`config.mk`:
```
export PLATFORM = asap7
export DESIGN_NAME = out_stream_tx
export DESIGN_NICKNAME = d
export VERILOG_FILES = /design/src/rtl/out_stream_tx_pkg.sv /design/src/rtl/out_stream_tx_sync_fifo.sv /design/src/rtl/out_stream_tx.sv
export SDC_FILE = /design/constraint.sdc
export NUM_CORES = 1
export LEC_CHECK = 0
export BUFFER_PORTS_ARGS = -buffer_cell BUFx2_ASAP7_75t_R
export CAP_MARGIN = 20
export CELL_PAD_IN_SITES_DETAIL_PLACEMENT = 0
export CELL_PAD_IN_SITES_GLOBAL_PLACEMENT = 2
export CORE_ASPECT_RATIO = 0.8
export CORE_UTILIZATION = 30
export CORNER = WC
export CTS_CLUSTER_SIZE = 20
export DETAILED_ROUTE_END_ITERATION = 8
export GPL_TIMING_DRIVEN = 0
export PLACE_DENSITY_LB_ADDON = 0.1
export SLEW_MARGIN = 10
export SYNTH_ARGS = -nofsm -noshare
export SYNTH_HDL_FRONTEND = slang
export SYNTH_HIERARCHICAL = 1
export SYNTH_MINIMUM_KEEP_SIZE = 0
export SYNTH_SLANG_ARGS = --single-unit
```
`constraint.sdc`:
```
# times in ps, capacitances in fF
create_clock -name clk -period 750 [get_ports clk]
set_clock_uncertainty 10 [all_clocks]
set_input_delay 150 -clock clk [delete_from_list [all_inputs] [get_ports clk]]
set_output_delay 150 -clock clk [all_outputs]
set_load 1 [all_outputs]
```
`src/rtl/out_stream_tx_pkg.sv`:
```
// out_stream_tx_pkg: shared definitions for the program-output transmitter.
//   - FSM state encodings for the req/ack handshake
//   - default FIFO depth and data width
// Optional feature macro: OUT_STREAM_ACK_SYNC_EN
//   When defined, host_ack passes through a 2-flop synchronizer in
//   out_stream_tx before the FSM sees it (adds 2 cycles of ack latency).
//   When undefined, host_ack feeds the FSM directly.
package out_stream_tx_pkg;

  localparam int DEPTH_DEF  = 8;
  localparam int DATA_W_DEF = 3;

  typedef enum logic [1:0] {
    ST_IDLE = 2'd0,
    ST_REQ  = 2'd1,
    ST_REL  = 2'd2
  } state_e;

endpackage

```
`src/rtl/out_stream_tx_sync_fifo.sv`:
```
// out_stream_tx_sync_fifo: single-clock FIFO with registered occupancy.
// Ports:
//   clk, rst_n      clock, synchronous active-low reset
//   push, wdata     write request and data; accepted when not full, or
//                   when a pop happens in the same cycle
//   pop             read request; ignored when empty
//   rdata           current head entry (valid when !empty)
//   full, empty     occupancy flags derived from level
//   level           number of stored entries, 0..DEPTH
//   push_ok         push was accepted this cycle
module out_stream_tx_sync_fifo #(
  parameter int DEPTH  = 8,
  parameter int DATA_W = 3,
  parameter int CNT_W  = $clog2(DEPTH) + 1
) (
  input  logic              clk,
  input  logic              rst_n,
  input  logic              push,
  input  logic [DATA_W-1:0] wdata,
  input  logic              pop,
  output logic [DATA_W-1:0] rdata,
  output logic              full,
  output logic              empty,
  output logic [CNT_W-1:0]  level,
  output logic              push_ok
);

  localparam int AW = $clog2(DEPTH);

  logic [DEPTH-1:0][DATA_W-1:0] mem;
  logic [AW-1:0]                wr_ptr, rd_ptr;
  logic                         pop_ok;

  assign full    = (level == CNT_W'(DEPTH));
  assign empty   = (level == '0);
  assign pop_ok  = pop & ~empty;
  // A pop frees the slot in the same cycle, so a full FIFO still takes a push.
  assign push_ok = push & (~full | pop_ok);
  assign rdata   = mem[rd_ptr];

  // Storage carries no reset; contents are meaningless until pushed.
  always_ff @(posedge clk) begin
    if (push_ok) mem[wr_ptr] <= wdata;
  end

  // DEPTH is a power of two, so the pointers wrap by natural overflow.
  always_ff @(posedge clk) begin
    if (!rst_n) begin
      wr_ptr <= '0;
      rd_ptr <= '0;
      level  <= '0;
    end else begin
      if (push_ok) wr_ptr <= wr_ptr + AW'(1);
      if (pop_ok)  rd_ptr <= rd_ptr + AW'(1);
      case ({push_ok, pop_ok})
        2'b10:   level <= level + CNT_W'(1);
        2'b01:   level <= level - CNT_W'(1);
        default: level <= level;
      endcase
    end
  end

endmodule

```
`src/rtl/out_stream_tx.sv`:
```
// out_stream_tx: buffers the execute unit's program-output values and sends
// them off-chip over a 4-phase req/ack handshake.
// Ports:
//   clk, rst_n      clock, synchronous active-low reset
//   out_valid       one-cycle strobe, out_data holds a new value
//   out_data        program output value
//   halt            execute unit halted (may stay high)
//   host_ack        host acknowledge pin
//   tx_req          transmit request, high exactly in REQ
//   tx_data         value on the wire, stable while tx_req=1
//   level           FIFO occupancy
//   overflow        sticky, a value was dropped on a full FIFO
//   done            halt seen, FIFO empty, no transfer in flight
// Optional feature macro: OUT_STREAM_ACK_SYNC_EN (2-flop ack synchronizer).
module out_stream_tx
  import out_stream_tx_pkg::*;
#(
  parameter int DEPTH  = DEPTH_DEF,
  parameter int DATA_W = DATA_W_DEF,
  parameter int CNT_W  = $clog2(DEPTH) + 1
) (
  input  logic              clk,
  input  logic              rst_n,
  input  logic              out_valid,
  input  logic [DATA_W-1:0] out_data,
  input  logic              halt,
  input  logic              host_ack,
  output logic              tx_req,
  output logic [DATA_W-1:0] tx_data,
  output logic [CNT_W-1:0]  level,
  output logic              overflow,
  output logic              done
);

  state_e             state;
  logic               halt_seen;
  logic               ack_s;
  logic               pop;
  logic               full, empty, push_ok;
  logic [DATA_W-1:0]  head;

  // The head is loaded into tx_data in the same cycle it is popped.
  assign pop = (state == ST_IDLE) & ~empty;

  out_stream_tx_sync_fifo #(
    .DEPTH  (DEPTH),
    .DATA_W (DATA_W),
    .CNT_W  (CNT_W)
  ) u_fifo (
    .clk     (clk),
    .rst_n   (rst_n),
    .push    (out_valid),
    .wdata   (out_data),
    .pop     (pop),
    .rdata   (head),
    .full    (full),
    .empty   (empty),
    .level   (level),
    .push_ok (push_ok)
  );

`ifdef OUT_STREAM_ACK_SYNC_EN
  logic [1:0] ack_sync;
  always_ff @(posedge clk) begin
    if (!rst_n) ack_sync <= 2'b00;
    else        ack_sync <= {ack_sync[0], host_ack};
  end
  assign ack_s = ack_sync[1];
`else
  assign ack_s = host_ack;
`endif

  always_ff @(posedge clk) begin
    if (!rst_n) begin
      halt_seen <= 1'b0;
      overflow  <= 1'b0;
      done      <= 1'b0;
    end else begin
      if (halt) halt_seen <= 1'b1;
      if (out_valid & ~push_ok) overflow <= 1'b1;
      // A push after halt is not expected, but it still clears done.
      done <= halt_seen & empty & (state == ST_IDLE) & ~out_valid;
    end
  end

  // REL waits for ack low, so an ack held high never triggers a repeat.
  always_ff @(posedge clk) begin
    if (!rst_n) begin
      state   <= ST_IDLE;
      tx_req  <= 1'b0;
      tx_data <= '0;
    end else begin
      case (state)
        ST_IDLE: if (!empty) begin
          tx_data <= head;
          tx_req  <= 1'b1;
          state   <= ST_REQ;
        end
        ST_REQ: if (ack_s) begin
          tx_req <= 1'b0;
          state  <= ST_REL;
        end
        ST_REL: if (!ack_s) state <= ST_IDLE;
        default: begin
          tx_req <= 1'b0;
          state  <= ST_IDLE;
        end
      endcase
    end
  end

endmodule

```
==> reports/qor.yml, run 1 <==
track_usage: 0.0528
totalWireLength_um: 653
grt_pass1_vias: 2034
critPathArrivalTime_ps: 692
ant_nets: 0
start_util: 0.308
die_w_um: 13.7
period_share: 0.817
finalNonFillerCells: 362
portBuffers: 17
postSynthCellCount: 269
fill_cells: 539
grt_max_degree: 15
max_slew_margin: 0.671
p_per_area_mw_per_mm2: 6240
rows: 34
vias: 2238
critPathLaunchType: "flop"
dr_wl_m4_um: 23
root_buffer: "BUFx4"
drc: 0
cts.sinks: 43
hold_path_class: "input port to flop"
clk_pin_slew_worst_paths_ps: 44
area_growth_pct: 14.6
first_pass_iters: 4
ys_warn_count: 33
path_class: "flop to flop"
drive_gt1_frac: 0.330
via_per_inst: 6.18
die_h_um: 11.4
cts_buffers: 5
synth_area_sq_um: 32.9
slew_viol_final: 0
setup_viol: 0
layout.nets: 302
clkLatencyLatePin_ps: 85
avgSynthCellArea_sq_um: 0.122
postSynthNetCount: 278
grt_pass1_wl_mm: 1.03
cts_buffer_depth: 2
cap_violations: 0
gp_congestion: 0.511
wl_m3_um: 267
io_pins: 18
period_needed_ps: 613
worst_slew_pin_slew_ps: 105
placed_cells: 354
cts_setup_buffers: 0
ctsResizeCount: 0
htreeDepth: 2
core_area_sq_um: 107
cts_hold_buf: 0
status: "finished, final reports clean"
cp_data_required_time_ps: 830
path_max_fanout: 10
m2_length_um: 348
hpwlAfterDp_um: 475
diodes: 0
rsz0062_at_grt: "no"
drt_iter0_drc: 37
endpoint_kind: "flop"
p_leak_nw: 473
cts_tree: "built"
grt_overflow: 0
ir_drop_v: 0.00116
finalHoldViolations: 0
fmaxAchievable_mhz: 1630
die-area_sq_um: 156
setup_tns_ps: 0
post_drt_wl_per_cell_um: 1.80
[final cells by class]
class	instances	area, sq um	area share
multi-input cells	161	16.2	0.429
flip-flops and latches	43	12.5	0.332
plain buffers	20	2.16	0.0572
inverters	45	2.04	0.0541
well taps	68	1.98	0.0525
clock buffers	8	1.59	0.0421
repair buffers	17	1.24	0.0328
[registers in the layout, summed over array words and instances (netlist names)]
signal,flops
u_fifo/mem,24
overflow,1
tx_data,3
done,1
u_fifo/level,4
u_fifo/wr_ptr,3
state,2
u_fifo/rd_ptr,3
tx_req,1
halt_seen,1
[routing by layer]
layer  track usage  share of wire
M7               0              0
M5          0.0139          0.021
M4          0.0173          0.035
M2           0.138           0.53
M6               0              0
M3          0.0887           0.41
[stage by stage]
stage / util / hold slack, ps / power (W) / setup slack [ps] / instance area (sq um)
after floorplan: - / 82.9 / 0.000170 / 179 / 32.9
after global placement: 0.338 / 85.7 / 0.000185 / 137 / 36.2
after detailed placement: 0.338 / 85.6 / 0.000184 / 139 / 36.2
after CTS: 0.353 / 73.0 / 0.000237 / 135 / 37.7
after global routing: 0.353 / 71.1 / 0.000244 / 108 / 37.7
final: 0.353 / 74.2 / 0.000235 / 137 / 37.7
[path summary, 6_finish.rpt]
check / from / end / slack [ps] / cells after the start
hold / removal: host_ack / state[1]$_SDFFE_PN0P_ / 74 / 2
hold reg to reg: halt_seen$_SDFFE_PN0P_ / done$_SDFF_PN0_ / 86 / 2
setup / recovery: u_fifo/level[2]$_SDFFE_PN0P_ / u_fifo/level[2]$_SDFFE_PN0P_ / 137 / 11
setup reg to reg: u_fifo/level[2]$_SDFFE_PN0P_ / u_fifo/level[2]$_SDFFE_PN0P_ / 137 / 11
[critical path: stages (launching register included)]
cell and delay, ps:
DFFHQNx1 125, AND4x2 68, BUFx6f 33, OR3x1 40, INVx3 26, OA211x2 63, BUFx6f 31, FAx1 49
INVx1 24, OR4x1 68, AND5x1 43, AO21x1 33
[power breakdown]
part           switching, W  leakage, nW  internal [W]
clock             0.0000193         32.3     0.0000347
sequential       0.00000910          125     0.0000756
combinational     0.0000440          316     0.0000523
[placed cells by master (no fill, tap or decap), types with 2 or more instances in the layout]
cell,n
AND5x1,3
INVx1,42
AOI21x1,4
NAND2x1,19
INVx3,2
OR4x1,10
OA21x2,14
OAI21x1,6
AO21x1,27
OR3x1,6
DFFHQNx1,43
AND2x2,10
AND4x1,4
BUFx4,5
BUFx24,2
BUFx2,29
AND3x1,17
OA211x2,16
OR2x2,2
NOR2x1,11
BUFx6f,5
XNOR2x2,2
Power figures use the tool's default switching activity.
==> run 2: changes to the inputs <==
==> constraint.sdc (replaced) <==
# times in ps, capacitances in fF
create_clock -name clk -period 570 [get_ports clk]
set_clock_uncertainty 10 [all_clocks]
set_input_delay 114 -clock clk [delete_from_list [all_inputs] [get_ports clk]]
set_output_delay 114 -clock clk [all_outputs]
set_load 1 [all_outputs]
==> run 2 against run 1 <==
Clock-buffer cell count is 2 lower. Die area unchanged. Sequential power is 29% higher. Worst setup slack worse by 100 ps. Register-to-register slack got worse by 100 ps. Clock power is 34% lower. Critical path type unchanged. Largest power group unchanged.
==> reports/qor.yml, run 2 (same netlist as run 1, synthesis figures left out) <==
grt_overflow: 0  # unchanged
p_per_area_mw_per_mm2: 7570  # +21%
endpoint_kind: "flop"
hold_slack_ps: 45.9  # -28.3 ps
critPathLaunchType: "flop"
diodes: 0  # unchanged
holdPathStages: 2  # unchanged
holdCritStartpoint: "host_ack"
core_area_sq_um: 107  # unchanged
setup_tns_ps: 0  # unchanged
regMostFlops: "u_fifo/mem"
drive_gt1_frac: 0.343  # +0.0134
rsz0062_at_grt: "no"
fmaxAchievable_mhz: 1870  # +15%
rr_startpoint: "u_fifo/level[2]$_SDFFE_PN0P_"
track_usage: 0.0556  # +0.00273
grt_pass1_wl_mm: 1.06  # +2.9%
via_per_inst: 6.33  # +2.5%
io_pins: 18  # unchanged
grt_pass1_vias: 2124  # +4.4%
clkLatencyLatePin_ps: 82  # -3 ps
cts_tree: "built"
status: "finished, final reports clean"
ir_drop_v: 0.00149  # +28%
power_w: 0.000281  # +19%
ant_nets: 0  # unchanged
finalHoldViolations: 0  # unchanged
die_w_um: 13.7  # unchanged
vias: 2331  # +4.2%
period_needed_ps: 535  # -77.6 ps
reg.largest.list: "u_fifo/mem x24, u_fifo/level x4"
utilization: 0.347  # -0.00572
r2r_slack_ps: 35  # -102 ps
grt_max_degree: 12  # -3
p_leak_nw: 454  # -4.0%
cts_buffer_depth: 2  # unchanged
hold_path_class: "input port to flop"
cts_buffers: 5  # unchanged
largest_reg_flops: 24  # unchanged
die-area_sq_um: 156  # unchanged
die_h_um: 11.4  # unchanged
max_slew_margin: 0.688  # +0.0169
totalWireLength_um: 680  # +4.1%
drc: 0  # unchanged
final_common_cell: "DFFHQNx1"
placed_area_sq_um: 36.2  # unchanged
worst_slew_pin_slew_ps: 99.9  # -5.40 ps
area_growth_pct: 12.7
first_pass_iters: 3  # -1
path_class: "flop to flop"
cp_data_required_time_ps: 628  # -202 ps
path_max_fanout: 4  # -6
period_share: 0.938  # +0.122
fin_area_sq_um: 37.1  # -1.6%
start_util: 0.308  # unchanged
htreeDepth: 2  # unchanged
mostFrequentLayoutCells: "DFFHQNx1, INVx1, BUFx2, AO21x1, NAND2x1"
crit_start: "u_fifo/level[2]$_SDFFE_PN0P_"
r2r.worst_path.cells: 11  # unchanged
gp_congestion: 0.507  # -0.88%
rows: 34  # unchanged
portBuffers: 17  # unchanged
fill_cells: 570  # +5.8%
root_buffer: "BUFx4"
post_drt_wl_per_cell_um: 1.85  # +2.4%
setup_viol: 0  # unchanged
cap_violations: 0  # unchanged
slew_viol_final: 0  # unchanged
drt_iter0_drc: 31  # -16%
critPathArrivalTime_ps: 593  # -100 ps
cts.sinks: 43  # unchanged
hpwlAfterDp_um: 484  # +1.8%
layout.nets: 310  # +2.6%
clk_pin_slew_worst_paths_ps: 36  # -7 ps
run 2: path summary, 6_finish.rpt:
| path | endpoint |
|---|---|
| worst min register to register | done$_SDFF_PN0_ |
| worst max-delay path | u_fifo/level[2]$_SDFFE_PN0P_ |
| worst max register to register | u_fifo/level[2]$_SDFFE_PN0P_ |
| worst min-delay path | state[1]$_SDFFE_PN0P_ |
run 2: critical path, stage by stage (launching register included):
cell,delay [ps]
DFFHQNx1,89
AND4x2,58
BUFx6f,26
OR3x1,33
INVx3,15
OA211x2,55
BUFx6f,31
FAx1,53
INVx1,24
OR4x1,66
NAND3x1,30
AO21x1,29
run 2: where the power goes:
group	leakage (nW)	switching, W	internal (W)
Clock	9.19	0.0000216	0.0000138
Combinational	320	0.0000635	0.0000727
Sequential	125	0.00000956	0.0000996
Total	454	0.0000947	0.000186
run 2: timing repair:
action                     CTS  global route
gates resized for setup      1             0
pin swaps                    3             5
setup buffers                8             1
setup endpoints to repair    2             2
hold buffers                 0             0
run 2: final cells by class:
type	count	area, sq um	share of cell area
Tap cell	68	1.98	0.0534
Buffer	19	1.90	0.0510
Timing Repair Buffer	26	1.90	0.0510
Sequential cell	43	12.5	0.338
Multi-Input combinational cell	161	16.2	0.436
Inverter	45	2.04	0.0550
Clock buffer	6	0.583	0.0157
run 2: through the flow:
step | setup slack (ps) | std cells
4_1_cts | 9.40 | 368
2_1_floorplan | 0.546 | 269
3_3_place_gp | -41.2 | 354
6_report | 35.1 | 368
5_1_grt | 10.6 | 368
3_5_place_dp | -39.8 | 354
run 2: routing by layer:
metal | global-route usage | vias up | routed length, um
M6 | 0 | 0 | 0
M3 | 0.0931 | 68 | 277
M4 | 0.0178 | 19 | 31
M1 | - | 958 | -
M5 | 0.0161 | 0 | 16
M2 | 0.145 | 1286 | 355
M7 | 0 | - | 0
==> run 3: changes to the inputs <==
--- a/config.mk
+++ b/config.mk
@@ -5,7 +5,7 @@
 export SDC_FILE = /design/constraint.sdc
 export NUM_CORES = 1
 export LEC_CHECK = 0
-export BUFFER_PORTS_ARGS = -buffer_cell BUFx2_ASAP7_75t_R
+export BUFFER_PORTS_ARGS = -buffer_cell BUFx3_ASAP7_75t_R
 export CAP_MARGIN = 20
 export CELL_PAD_IN_SITES_DETAIL_PLACEMENT = 0
 export CELL_PAD_IN_SITES_GLOBAL_PLACEMENT = 2
==> run 3 against run 2 <==
Design area is 1.3% higher. Register-to-register slack better by 3 ps. Global-route usage hardly changed. Final cell count is 0.54% higher. Sequential power hardly changed. Largest power group unchanged. Highest routed layer unchanged.
==> reports/qor.yml, run 3 (same netlist as run 1, synthesis figures left out) <==
status: "finished, final reports clean"
root_buffer: "BUFx4"
fmaxAchievable_mhz: 1880  # +0.53%
vias: 2295  # -1.5%
final_common_cell: "DFFHQNx1"
path_class: "flop to flop"
worst_slew_pin_slew_ps: 95.4  # -4.54 ps
ant_nets: 0  # unchanged
swShare: 0.333  # -0.00367
first_pass_iters: 4  # +1
cap_violations: 0  # unchanged
grt_pass1_wl_mm: 1.07  # +0.95%
regMostFlops: "u_fifo/mem"
path_max_fanout: 4  # unchanged
grt_pass1_vias: 2050  # -3.5%
period_share: 0.933  # -0.00497
die_w_um: 13.7  # unchanged
power_frac_comb: 0.477  # -0.009
power_w: 0.000290  # +2.9%
cts_buffers: 5  # unchanged
holdPathStages: 2  # unchanged
die-area_sq_um: 156  # unchanged
portBuffers: 17  # unchanged
regArea_sq_um: 12.5  # unchanged
m2_length_um: 365  # +2.8%
rsz0062_at_grt: "no"
cts_buffer_depth: 2  # unchanged
layout.nets: 310  # unchanged
totalWireLength_um: 684  # +0.59%
clk_pin_slew_worst_paths_ps: 38  # +2 ps
clkLatencyLatePin_ps: 84  # +2 ps
p_leak_nw: 470  # +3.4%
wl_m3_um: 279  # +0.72%
largest_reg_flops: 24  # unchanged
start_util: 0.308  # unchanged
cts.sinks: 43  # unchanged
drive_gt1_frac: 0.348  # +0.00435
core_area_sq_um: 107  # unchanged
finalHoldViolations: 0  # unchanged
p_clk_frac: 0.146  # +0.020
via_per_inst: 6.20  # -2.1%
p_per_area_mw_per_mm2: 7700  # +1.6%
hpwlAfterDp_um: 484  # about the same
cp_data_required_time_ps: 646  # +18 ps
die_h_um: 11.4  # unchanged
drc: 0  # unchanged
p_int_w: 0.000193  # +3.5%
slew_viol_final: 0  # unchanged
reg.largest.list: "u_fifo/mem x24, u_fifo/level x4"
drt_iter0_drc: 53  # +71%
gp_congestion: 0.508  # +0.30%
multi_input_area_sq_um: 16.2  # unchanged
seq_power_share: 0.377  # -0.012
setup_viol: 0  # unchanged
cts_tree: "built"
endpoint_kind: "flop"
hold_slack_ps: 40.4  # -5.50 ps
critPathLaunchType: "flop"
period_needed_ps: 532  # -2.83 ps
p_switching_w: 0.0000964  # +1.8%
hold_path_class: "input port to flop"
fill_cells: 537  # -5.8%
htreeDepth: 2  # unchanged
io_pins: 18  # unchanged
area_growth_pct: 14.2
track_usage: 0.0558  # +0.000286
placed_area_sq_um: 36.4  # +0.69%
grt_max_degree: 13  # +1
cts_hold_buf: 0  # unchanged
r2r.worst_path.cells: 11  # unchanged
mostFrequentLayoutCells: "DFFHQNx1, INVx1, AO21x1, BUFx2, NAND2x1"
fin_area_sq_um: 37.6  # +1.3%
dr_wl_m4_um: 24  # -23%
grt_overflow: 0  # unchanged
ir_drop_v: 0.00136  # -8.8%
rows: 34  # unchanged
diodes: 0  # unchanged
max_slew_margin: 0.702  # +0.0142
critPathArrivalTime_ps: 608  # +15 ps
post_drt_wl_per_cell_um: 1.85  # about the same
run 3: metrics by stage:
step                       util  setup WS (ps)  std cells  TNS, ps
after floorplan               -          0.546        269        0
after global placement    0.340          -40.1        354    -47.9
after detailed placement  0.340          -37.8        354    -43.7
after CTS                 0.353           10.0        370        0
after global routing      0.351           20.7        370        0
final                     0.351           37.9        370        0
run 3: critical path, stage by stage, from the launching register on:
cell,delay (ps)
DFFHQNx1,91
AND4x2,58
BUFx6f,26
OR3x1,32
INVx3,15
OA211x2,56
BUFx6f,31
FAx1,52
INVx1,24
OR4x1,67
AND5x1,39
AO21x1,32
run 3: final timing paths:
path | slack (ps) | endpoint | startpoint
max reg2reg | 38 | u_fifo/level[2]$_SDFFE_PN0P_ | u_fifo/level[2]$_SDFFE_PN0P_
min | 40 | state[1]$_SDFFE_PN0P_ | host_ack
min reg2reg | 88 | u_fifo/mem[9]$_DFFE_PP_ | u_fifo/mem[9]$_DFFE_PP_
max | 38 | u_fifo/level[2]$_SDFFE_PN0P_ | u_fifo/level[2]$_SDFFE_PN0P_
run 3: cell type report:
cell class,count,area share
Timing Repair Buffer,26,0.0570
Multi-Input combinational cell,161,0.431
Buffer,19,0.0504
Clock buffer,8,0.0217
Inverter,45,0.0543
Tap cell,68,0.0527
Sequential cell,43,0.333
run 3: power by group through the flow:
stage	logic (W)	registers, W	clock network [W]
after floorplan	0.000110	0.000113	0
after global placement	0.000130	0.000115	0
after detailed placement	0.000130	0.000115	0
after CTS	0.000141	0.000109	0.0000431
after global routing	0.000146	0.000110	0.0000457
final	0.000138	0.000109	0.0000423
run 3: per-layer routing:
| metal | share of wire | GRT usage |
|---|---|---|
| M5 | 0.022 | 0.0164 |
| M6 | 0 | 0 |
| M7 | 0 | 0 |
| M3 | 0.41 | 0.0916 |
| M2 | 0.53 | 0.147 |
| M4 | 0.035 | 0.0188 |
run 3: repair_timing:
action	CTS	global route
hold endpoints to repair	0	0
gates cloned	0	0
setup buffers	8	1
setup endpoints to repair	2	2
pin swaps	3	4
resized for setup	1	0
